$ cat config.mk
export PLATFORM = ihp-sg13g2
export DESIGN_NAME = s2_serial_receiver
export DESIGN_NICKNAME = d
export VERILOG_FILES = /design/src/rtl/s2_pkg.sv /design/src/rtl/s2_shift_rx.sv /design/src/rtl/s2_serial_receiver.sv
export SDC_FILE = /design/constraint.sdc
export NUM_CORES = 1
export LEC_CHECK = 0
export BUFFER_PORTS_ARGS = -buffer_cell sg13g2_buf_2
export CORE_MARGIN = 24
export CORE_UTILIZATION = 51
export CTS_CLUSTER_SIZE = 7
export DETAILED_ROUTE_END_ITERATION = 12
export PLACE_DENSITY_LB_ADDON = 0.08
export SYNTH_ARGS = -nofsm -noshare
export SYNTH_HDL_FRONTEND = slang
export SYNTH_SLANG_ARGS = --single-unit
$ cat constraint.sdc
create_clock -name clk -period 1.4 [get_ports clk]
set_input_delay 0.14 -clock clk [delete_from_list [all_inputs] [get_ports clk]]
set_output_delay 0.14 -clock clk [all_outputs]
set_load 0.1 [all_outputs]
$ cat src/rtl/s2_pkg.sv
// Shared constants and FSM state type for the S2 serial receive path.
package s2_pkg;

  localparam int FRAME_BITS = 21;
  localparam int ADDR_W     = 3;
  localparam int DATA_W     = 18;
  localparam int NUM_WORDS  = 8;

  typedef enum logic [2:0] {
    ARM,
    IDLE,
    SHIFT,
    WRITE,
    DONE
  } s2_state_t;

endpackage

$ cat src/rtl/s2_shift_rx.sv
// Serial-in shift register with a saturating bit counter.
// A clear with shift_en high starts a fresh frame holding the current bit.
module s2_shift_rx #(
  parameter int FRAME_BITS = s2_pkg::FRAME_BITS,
  parameter int CNT_W      = $clog2(FRAME_BITS + 2)
) (
  input  logic                  clk,
  input  logic                  rst,
  input  logic                  shift_en,
  input  logic                  clear,
  input  logic                  sd,
  output logic [FRAME_BITS-1:0] shreg,
  output logic [CNT_W-1:0]      count
);
  import s2_pkg::*;

  // Saturating one past a full frame lets long frames be told apart from exact ones.
  localparam logic [CNT_W-1:0] CNT_MAX = CNT_W'(FRAME_BITS + 1);

  always_ff @(posedge clk or posedge rst) begin
    if (rst) begin
      shreg <= '0;
      count <= '0;
    end else if (clear) begin
      shreg <= shift_en ? {{(FRAME_BITS-1){1'b0}}, sd} : '0;
      count <= shift_en ? CNT_W'(1) : '0;
    end else if (shift_en) begin
      shreg <= {shreg[FRAME_BITS-2:0], sd};
      if (count != CNT_MAX) begin
        count <= count + 1'b1;
      end
    end
  end

endmodule

$ cat src/rtl/s2_serial_receiver.sv
// S2 receive side: deserializes sen/sd frames into RB2 writes and flags completion.
// Optional frame length checking is enabled by defining S2_FRAME_CHECK_EN.
module s2_serial_receiver #(
  parameter int FRAME_BITS = s2_pkg::FRAME_BITS,
  parameter int ADDR_W     = s2_pkg::ADDR_W,
  parameter int DATA_W     = s2_pkg::DATA_W
) (
  input  logic              clk,
  input  logic              rst,
  input  logic              sen,
  input  logic              sd,
  output logic              RB2_RW,
  output logic [ADDR_W-1:0] RB2_A,
  output logic [DATA_W-1:0] RB2_D,
  output logic              S2_done,
  output logic              frame_err
);
  import s2_pkg::*;

  localparam int CNT_W = $clog2(FRAME_BITS + 2);

  s2_state_t             state, state_next;
  logic [FRAME_BITS-1:0] shreg;
  logic [CNT_W-1:0]      count;
  logic [NUM_WORDS-1:0]  mask, mask_next;
  logic                  shift_en, clear, frame_end, len_ok, write_go;

  s2_shift_rx #(
    .FRAME_BITS(FRAME_BITS),
    .CNT_W     (CNT_W)
  ) u_shift (
    .clk     (clk),
    .rst     (rst),
    .shift_en(shift_en),
    .clear   (clear),
    .sd      (sd),
    .shreg   (shreg),
    .count   (count)
  );

`ifdef S2_FRAME_CHECK_EN
  assign len_ok = (count == CNT_W'(FRAME_BITS));

  always_ff @(posedge clk or posedge rst) begin
    if (rst) begin
      frame_err <= 1'b0;
    end else begin
      frame_err <= frame_end && !len_ok;
    end
  end
`else
  logic count_unused;

  assign len_ok       = 1'b1;
  assign count_unused = ^count;
  assign frame_err    = 1'b0;
`endif

  always_ff @(posedge clk or posedge rst) begin
    if (rst) begin
      state <= ARM;
    end else begin
      state <= state_next;
    end
  end

  // The counter is held clear outside SHIFT, so a low sen in IDLE or WRITE starts a frame at count 1.
  always_comb begin
    state_next = state;
    shift_en   = 1'b0;
    clear      = 1'b1;
    frame_end  = 1'b0;
    mask_next  = mask | (NUM_WORDS'(1) << RB2_A);
    case (state)
      ARM: begin
        if (sen) state_next = IDLE;
      end
      IDLE: begin
        shift_en = !sen;
        if (!sen) state_next = SHIFT;
      end
      SHIFT: begin
        clear    = 1'b0;
        shift_en = !sen;
        if (sen) begin
          frame_end  = 1'b1;
          state_next = len_ok ? WRITE : IDLE;
        end
      end
      WRITE: begin
        shift_en = !sen;
        if (&mask_next)  state_next = DONE;
        else if (!sen)   state_next = SHIFT;
        else             state_next = IDLE;
      end
      DONE: begin
        state_next = DONE;
      end
      default: state_next = ARM;
    endcase
    write_go = frame_end && len_ok;
  end

  // RB2 outputs are loaded as the FSM enters WRITE so the strobe lines up with that state.
  always_ff @(posedge clk or posedge rst) begin
    if (rst) begin
      RB2_RW  <= 1'b1;
      RB2_A   <= '0;
      RB2_D   <= '0;
      mask    <= '0;
      S2_done <= 1'b0;
    end else begin
      RB2_RW <= !write_go;
      if (write_go) begin
        RB2_A <= shreg[FRAME_BITS-1 -: ADDR_W];
        RB2_D <= shreg[DATA_W-1:0];
      end
      if (state == WRITE) begin
        mask <= mask_next;
        if (&mask_next) S2_done <= 1'b1;
      end
    end
  end

endmodule

==> impl_metrics.ini, run 1 <==
[critical_path]
worstRegToRegCells = 6
crit-reg2reg-capture = u_shift.shreg[11]
worstSetupStartpointType = flop
reg2reg_setup_slack_ns = 0.27
end_kind = flop
cp.arrival_ns = 1.24
worstSetupStartpoint = state[0]
cp.required_ns = 1.51
crit_path_max_fanout = 8
path_class = flop to flop
crit-reg2reg-launch = state[0]
crit_path_end = u_shift.shreg[11]

[clock_tree]
h-tree-depth = 3
cts_tree = built
postCtsSetupBuffers = 0
insertion_delay_ns = 0.23
cts-buffers-inserted = 9
number_of_clock_sinks = 55
clk_pin_slew_ns = 0.05
clock_path_buffers = 2
root_buffer = sg13g2_buf_4
cts-resized-gates = 0
cts_hold_repair.buffers = 0

[yosys]
netlist.top_cell.by_area = sg13g2_dfrbpq_1
ys_ff_latch = 55
syn-instance-count = 182
yosys_warnings = 1
prevailing_post_synth_register_cell = sg13g2_dfrbpq_1
syn-cell-area_um2 = 4080
netlist-cell-type-count = 26
synth.top_cells.by_count = 55 x sg13g2_dfrbpq_1, 24 x sg13g2_inv_1, 21 x sg13g2_a22oi_1, 19 x sg13g2_mux2_1
synth_top_area_share_pct = 66.1
yosysMostFrequentCell = sg13g2_dfrbpq_1
synth_area_leaders = sg13g2_dfrbpq_1 66%, sg13g2_mux2_1 8.5%, sg13g2_a22oi_1 5.6%
net_count_synth = 186
mean_syn_cell_area_um2 = 22.4
synth_seq_area_share_pct = 66.1

[route]
detail_route.wirelength_um = 6030
route.antenna.remaining_nets = 0
routedWlPerCell_um = 25.9
routed_via_density = 6.17
drt_first_iter_violations = 58
drcViolationCount = 0
metal4_wire_length_um = 72
route.vias.total = 1438
dr.pass1.iters = 4
metal3WireLength_um = 2630
drt-metal2-wl_um = 3320

[global_routing]
grt_antenna_before_repair = 0
wire_length_of_the_first_global_routing_pass_um = 9940
grt_max_degree = 9
first_global_vias = 1512
grtUsageTotal_pct = 4.62
grt_remaining_overflow = 0

[pwr]
power.net_switching_w = 0.000437
power_frac_clock_pct = 19.0
vdd_ir_drop_max_v = 0.00624
part_of_the_total_power_dissipated_in_sequential_elements_pct = 75.1
power.switching_fraction_pct = 15.2
internal_power_w = 0.00245
power_leakage_nw = 206
report.power.total_w = 0.00289
power.density_nw_per_um2 = 637
p_comb_share_pct = 5.9

[final_layout]
proportion_of_layout_cells_with_a_drive_suffix_above_1_pct = 18.9
utilization_after_layout_pct = 61.0
nNetsFinal = 238
multi_input_area_um2 = 1130
seq_area_um2 = 2690
antenna_diode_count = 0
area_delta_synth_final_pct = 11.1
layout.filler_cells = 368

[floorplan]
initial_utilization_pct = 54.9
io-pin-count = 28
die_h_um = 137
floorplan.die_area_um2 = 18900
die-width_um = 137
core-area_um2 = 7420
well_tap_count = 0
std_cell_rows = 22

[timing]
min_period_ns = 1.13
setup_violations = 0
fin_tns_setup_ns = 0
timing.clock.skew_ns = 0.00357
fmax_mhz = 889
timing.final.hold_violations = 0
worstMarginPinSlew_ns = 0.226
grt_setup_unrepaired = false
tcrit_tclk_final_pct = 80.4
max-slew-margin-rel_pct = 91.0
final-max-slew-violation-count = 0
fanout_violations = 0

[place]
numPortBuffers = 26
dp_hpwl_um = 4690
globalplace.congestion = 0.482

[run]
maxCapViolCount = 0

[hold_path]
hold_path_class = primary input to flop

[outcome]
outcome = complete, no violations
[registers in the layout, summed over array words and instances, names as in the netlist]
register / cells
u_shift.shreg: 21
RB2_D: 18
mask: 8
RB2_A: 3
state: 3
RB2_RW: 1
S2_done: 1
[placed cells by master, fill, tap and decap left out, drive strengths merged, types with 2 or more instances in the layout]
cell type  synthesis  final
mux2              21     21
nand2              2      2
or2                3      3
a22oi             21     21
a21o               8      8
and2               8      8
dfrbpq            55     55
nand2b             3      3
o21ai              5      5
inv               24     25
buf                8     58
nor2               6      6
a21oi              3      3
nor2b              7      7
a221oi             3      3
[worst min-delay path by stage]
stage / start / endpoint / depth (start not counted)
finish: sen / state[0] / 3
CTS: sen / state[0] / 3
global placement: S2_done / S2_done / 2
detailed placement: S2_done / S2_done / 2
global route: sen / state[0] / 3
floorplan: sen / state[0] / 2
[critical path, cell delays in order, from the launching register on]
cell             delay, ns
sg13g2_dfrbpq_1       0.23
sg13g2_nand2b_1       0.12
sg13g2_nor3_1         0.13
sg13g2_buf_1          0.17
sg13g2_buf_1          0.21
sg13g2_a22oi_1        0.10
sg13g2_inv_1          0.05
[area by class of cell]
| class | instances | share of cell area, % |
|---|---|---|
| clock buffer | 9 | 2.89 |
| clock inverter | 1 | 0.120 |
| tie | 1 | 0.160 |
| timing repair buffer | 49 | 9.38 |
| sequential | 55 | 59.5 |
| inverter | 24 | 2.89 |
| multi-input combinational | 94 | 25.1 |
[per-layer routing]
layer   GRT usage [%]  part of all wire [%]  up-vias
Metal1              -                     -      769
Metal2           12.0                    55      658
Metal3           7.00                    44       11
Metal4              0                   1.2        0
Metal5              0                     0        -
[stage by stage]
step                      instance area, um2  cells  hold slack, ns  setup WS [ns]
after floorplan                         4080    182           0.238         0.0885
final                                   4530    233           0.113          0.275
after global placement                  4390    223           0.271          0.333
after global routing                    4530    233           0.113          0.141
after CTS                               4530    233           0.101          0.261
after detailed placement                4390    223           0.287          0.289
[logic make-up (layout without fill, tap and decap cells)]
| family | Yosys count | after routing | synth area share (%) |
|---|---|---|---|
| AOI/OAI and AO/OA | 40 | 40 | 10.9 |
| other | 1 | 1 | 0.178 |
| and+or+nand+nor | 33 | 33 | 7.44 |
| buffers and inverters | 32 | 83 | 5.88 |
| muxes | 21 | 21 | 9.44 |
| DFF | 55 | 55 | 66.1 |
[power by group through the flow]
stage / sequential [W] / clock, W / combinational, W
final: 0.00217 / 0.000550 / 0.000169
after global routing: 0.00216 / 0.000622 / 0.000184
after floorplan: 0.00222 / 0 / 0.000106
after global placement: 0.00219 / 0 / 0.000167
after detailed placement: 0.00220 / 0 / 0.000171
after CTS: 0.00217 / 0.000566 / 0.000171
Note: power is estimated with default switching activity, not from simulation.
==> inputs of run 2 (changes only) <==
clock period = 1 ns   (was 1.4 ns; I/O delays follow)
==> run 2 against run 1 <==
Design area up 3.7%. Sequential share of layout area is 2.0 points lower. Via count grew 3.6%. Routed wire length is 1.8% higher. Final cell count is 5.6% higher. Count of clock-buffer cells in the layout up 6. Non-clock buffer count rose by 7. Critical path type unchanged. Critical endpoint is now state[2]. Largest cell class unchanged.
==> impl_metrics.ini, run 2 (synthesis gave the netlist of run 1 again) <==
[outcome]
outcome = complete, no violations

[hold_path]
hold_path_class = primary input to flop

[final_layout]
largest_register_ff_count = 21
registers.top_by_ff_count = u_shift.shreg
proportion_of_layout_cells_with_a_drive_suffix_above_1_pct = 24.0
nNetsFinal = 245
area_delta_synth_final_pct = 15.2
top_regs = u_shift.shreg x21, RB2_D x18, mask x8
most-common-layout-cells = 52 x sg13g2_dfrbpq_1, 33 x sg13g2_buf_2, 24 x sg13g2_inv_1
antenna_diode_count = 0
most_common_library_cell_in_the_layout_ignoring_fill_and_taps = sg13g2_dfrbpq_1
layout.filler_cells = 364
final_cells = 246

[global_routing]
grt_antenna_before_repair = 0
wire_length_of_the_first_global_routing_pass_um = 9720
grtUsageTotal_pct = 4.55
first_global_vias = 1573
grt_max_degree = 9
grt_remaining_overflow = 0

[timing]
fmax_mhz = 1010
grt_setup_unrepaired = true
max-slew-margin-rel_pct = 90.7
tcrit_tclk_final_pct = 98.5
timing.final.hold_violations = 0
fanout_violations = 0
timing.clock.skew_ns = 0.00609
final-max-slew-violation-count = 0
final_critical_path_setup_slack_ns = 0.0147
min_period_ns = 0.985
worstMarginPinSlew_ns = 0.233
setup_violations = 0

[pwr]
power_frac_clock_pct = 20.7
p_comb_share_pct = 6.3
power.net_switching_w = 0.000634
internal_power_w = 0.00351
power.switching_fraction_pct = 15.3
part_of_the_total_power_dissipated_in_sequential_elements_pct = 73.0
power_leakage_nw = 197
vdd_ir_drop_max_v = 0.00534
power.density_nw_per_um2 = 883
report.power.total_w = 0.00415

[place]
post-place-ws_ns = -0.00215
placed_cells_incl_taps = 227
numPortBuffers = 26
globalplace.congestion = 0.483
dp_hpwl_um = 4630

[critical_path]
cpMaxStageDelayCell = sg13g2_or4_1
worstSetupStartpointType = flop
cp.arrival_ns = 1.09
path_cells = nor2b_2, a221oi_1, or4_1, o21ai_1
end_kind = flop
critical-path-top-delay-family = simple AND/OR/NAND/NOR gates
crit_path_max_fanout = 7
cp.required_ns = 1.10
critical-path-max-stage-delay_ns = 0.25
path_class = flop to flop
timing.critical_path.buf_inv = 0

[floorplan]
core-area_um2 = 7420
well_tap_count = 0
die_h_um = 137
io-pin-count = 28
die-width_um = 137
std_cell_rows = 22
initial_utilization_pct = 54.9
floorplan.die_area_um2 = 18900

[clock_tree]
insertion_delay_ns = 0.23
clock_path_buffers = 2
h-tree-depth = 3
clk_pin_slew_ns = 0.05
cts_tree = built
root_buffer = sg13g2_buf_4
cts-buffers-inserted = 9
cts_hold_repair.buffers = 0
number_of_clock_sinks = 55

[route]
detail_route.wirelength_um = 6140
route.antenna.remaining_nets = 0
dr.pass1.iters = 4
routed_via_density = 6.06
routedWlPerCell_um = 24.9
route.vias.total = 1490
drcViolationCount = 0
drt_first_iter_violations = 57

[run]
maxCapViolCount = 0
run 2: cell count changes in the layout (fill, tap and decap cells not counted), sizes merged:
cell | before | now
buf | 58 | 71
run 2: final timing paths:
kind                          start                 to  slack (ns)  depth (start not counted)
max in group asynchronous       rst          RB2_D[14]        0.54                          4
hold reg to reg             S2_done            S2_done        0.28                          2
setup / recovery           RB2_A[2]           state[2]        0.01                          4
hold / removal                  sen           state[0]        0.09                          3
min in group asynchronous       rst  u_shift.shreg[11]        0.19                          3
setup reg to reg           RB2_A[2]           state[2]        0.01                          4
run 2: worst min-delay path: stages:
cell and delay, ns:
sg13g2_buf_2 0.08, sg13g2_nand2b_1 0.06, sg13g2_a21oi_1 0.04
run 2: power by group through the flow:
stage	sequential [W]	clock [W]	combinational, W
after global routing	0.00303	0.000963	0.000280
after CTS	0.00303	0.000887	0.000257
after detailed placement	0.00307	0	0.000256
after floorplan	0.00311	0	0.000148
final	0.00303	0.000858	0.000261
after global placement	0.00307	0	0.000252
run 2: stage by stage:
stage / hold slack [ns] / instance area (um2) / TNS (ns) / util [%]
4_1_cts: 0.0627 / 4650 / -0.00924 / 62.6
5_1_grt: 0.0895 / 4700 / -0.0680 / 63.2
3_5_place_dp: 0.275 / 4460 / -0.00215 / 60.0
3_3_place_gp: 0.271 / 4460 / 0 / 60.0
2_1_floorplan: 0.198 / 4080 / -0.238 / -
6_report: 0.0873 / 4700 / 0 / 63.2
run 2: area by class of cell:
type,count,area (um2),area share [%]
repair buffers,56,528,11.2
inverters,24,132,2.82
flip-flops and latches,55,2700,57.5
clock buffers,15,174,3.71
multi-input cells,94,1150,24.5
tie cells,1,7.26,0.155
clock inverters,1,5.44,0.116
run 2: metal layers:
layer / share of wire [%] / GRT usage [%] / vias to the layer above / routed length [um]
Metal5: 0 / 0 / - / 0
Metal4: 1.3 / 0 / 0 / 79
Metal3: 44 / 7.22 / 15 / 2690
Metal2: 55 / 11.5 / 684 / 3370
Metal1: - / - / 791 / -
run 2: what timing repair did:
action | 4_1_cts | 5_1_grt
hold endpoints to repair | 0 | 0
pin swaps | 0 | 1
setup buffers | 0 | 3
resized for setup | 1 | 7
endpoints found under the setup margin | 1 | 30
==> inputs of run 3 (changes only) <==
RECOVER_POWER = 50   (was not set)
==> run 3 against run 2 <==
First-iteration DRC count rose by 12%. Sequential share of layout area rose by 0.40 points. Design area fell by 0.70%. Non-clock buffer count did not move. Maximum frequency barely moved. Global-route usage did not move. Die area did not move. Clock power barely moved. Via count rose by 0.27%. Worst hold slack got worse by 0.0019 ns. Register-to-register slack barely moved. Critical endpoint unchanged.
==> impl_metrics.ini, run 3 (synthesis gave the netlist of run 1 again) <==
[final_layout]
most-common-layout-cells = 52 x sg13g2_dfrbpq_1, 32 x sg13g2_buf_1, 25 x sg13g2_inv_1, 25 x sg13g2_buf_2, 21 x sg13g2_a22oi_1
nNetsFinal = 245
proportion_of_layout_cells_with_a_drive_suffix_above_1_pct = 19.9
area_delta_synth_final_pct = 14.4
utilization_after_layout_pct = 62.8
final_design_area_no_fill_um2 = 4660
largest_register_ff_count = 21
most_common_library_cell_in_the_layout_ignoring_fill_and_taps = sg13g2_dfrbpq_1
top_regs = u_shift.shreg x21, RB2_D x18, mask x8
registers.top_by_ff_count = u_shift.shreg
final_cells = 246
antenna_diode_count = 0

[pwr]
power.density_nw_per_um2 = 888
internal_power_w = 0.00350
power_leakage_nw = 197
power.switching_fraction_pct = 15.3
power.net_switching_w = 0.000634
power_frac_clock_pct = 20.8
p_comb_share_pct = 6.1
part_of_the_total_power_dissipated_in_sequential_elements_pct = 73.1
vdd_ir_drop_max_v = 0.00596

[timing]
grt_setup_unrepaired = true
fanout_violations = 0
final-max-slew-violation-count = 0
fin_tns_setup_ns = 0
setup_violations = 0
fmax_mhz = 1010
timing.clock.skew_ns = 0.00609
timing.final.hold_violations = 0
final_critical_path_setup_slack_ns = 0.0147
tcrit_tclk_final_pct = 98.5
max-slew-margin-rel_pct = 83.2
min_period_ns = 0.985
worstMarginPinSlew_ns = 0.422

[place]
dp_hpwl_um = 4630
placed_cells_incl_taps = 227
placement.cell_area_um2 = 4460
numPortBuffers = 26
post-place-ws_ns = -0.00215
globalplace.congestion = 0.483

[route]
detail_route.wirelength_um = 6140
route.antenna.remaining_nets = 0
dr.pass1.iters = 4
routed_via_density = 6.07
route.vias.total = 1494
drcViolationCount = 0
routedWlPerCell_um = 25.0
drt_first_iter_violations = 64

[clock_tree]
cts_hold_repair.buffers = 0
cts-buffers-inserted = 9
number_of_clock_sinks = 55
clk_pin_slew_ns = 0.05
insertion_delay_ns = 0.23
h-tree-depth = 3
clock_path_buffers = 2
cts_tree = built
root_buffer = sg13g2_buf_4

[critical_path]
timing.critical_path.buf_inv = 0
critical-path-max-stage-delay_ns = 0.25
crit_path_max_fanout = 7
cpMaxStageDelayCell = sg13g2_or4_1
cp.required_ns = 1.10
end_kind = flop
path_class = flop to flop
cp.arrival_ns = 1.09
path_cells = nor2b_2, a221oi_1, or4_1, o21ai_1
worstSetupStartpointType = flop
critical-path-top-delay-family = simple AND/OR/NAND/NOR gates

[global_routing]
first_global_vias = 1573
grt_remaining_overflow = 0
grt_antenna_before_repair = 0
wire_length_of_the_first_global_routing_pass_um = 9720
grt_max_degree = 9
grtUsageTotal_pct = 4.55

[run]
maxCapViolCount = 0

[floorplan]
well_tap_count = 0
die-width_um = 137
initial_utilization_pct = 54.9
die_h_um = 137
floorplan.die_area_um2 = 18900
io-pin-count = 28
core-area_um2 = 7420
std_cell_rows = 22

[outcome]
outcome = complete, no violations

[hold_path]
hold_path_class = primary input to flop
run 3: cell count changes in the layout (fill, tap and decap cells not counted):
| cell | change |
|---|---|
| sg13g2_inv_1 | +1 |
| sg13g2_buf_2 | -8 |
| sg13g2_buf_8 | -1 |
| sg13g2_inv_2 | -1 |
| sg13g2_buf_1 | +9 |
run 3: worst paths after layout:
check                                  to  slack (ns)  depth (start not counted)     start
min in group asynchronous        state[0]        0.29                          3       rst
worst max-delay path             state[2]        0.01                          4  RB2_A[2]
worst max register to register   state[2]        0.01                          4  RB2_A[2]
max in group asynchronous       RB2_D[15]        0.41                          4       rst
worst min register to register    S2_done        0.28                          2   S2_done
worst min-delay path             state[0]        0.09                          3       sen
run 3: final cells by class:
cell class | instances | area (um2)
fillers | 369 | 2760
inverters | 24 | 131
tie cells | 1 | 7.26
repair buffers | 56 | 497
multi-input cells | 94 | 1150
flip-flops and latches | 55 | 2700
clock buffers | 15 | 174
clock inverters | 1 | 5.44
run 3: what timing repair did:
| item | 4_1_cts | 5_1_grt |
|---|---|---|
| setup buffers | 0 | 3 |
| pin swaps | 0 | 1 |
| endpoints found under the hold margin | 0 | 0 |
| cloned | 0 | 0 |
| endpoints found under the setup margin | 1 | 30 |
| resized for setup | 1 | 7 |
run 3: worst min-delay path, stage by stage:
cell,delay (ns)
sg13g2_buf_2,0.08
sg13g2_nand2b_1,0.06
sg13g2_a21oi_1,0.04
run 3: through the flow:
step                      hold slack [ns]  power [W]
after floorplan                     0.198    0.00326
after global placement              0.271    0.00332
after detailed placement            0.275    0.00333
after CTS                          0.0627    0.00417
after global routing               0.0895    0.00426
final                              0.0854    0.00414
run 3: routing by layer:
layer,up-vias,wire length (um),GRT usage (%),part of all wire (%)
Metal5,-,0,0,0
Metal2,694,3390,11.5,55
Metal1,791,-,-,-
Metal3,9,2700,7.22,44
Metal4,0,53,0,0.86
run 3: power by group through the flow:
stage          registers, W  logic [W]  clock network, W
2_1_floorplan       0.00311   0.000148                 0
3_3_place_gp        0.00307   0.000252                 0
3_5_place_dp        0.00307   0.000256                 0
4_1_cts             0.00303   0.000257          0.000887
5_1_grt             0.00303   0.000272          0.000963
6_report            0.00303   0.000254          0.000859
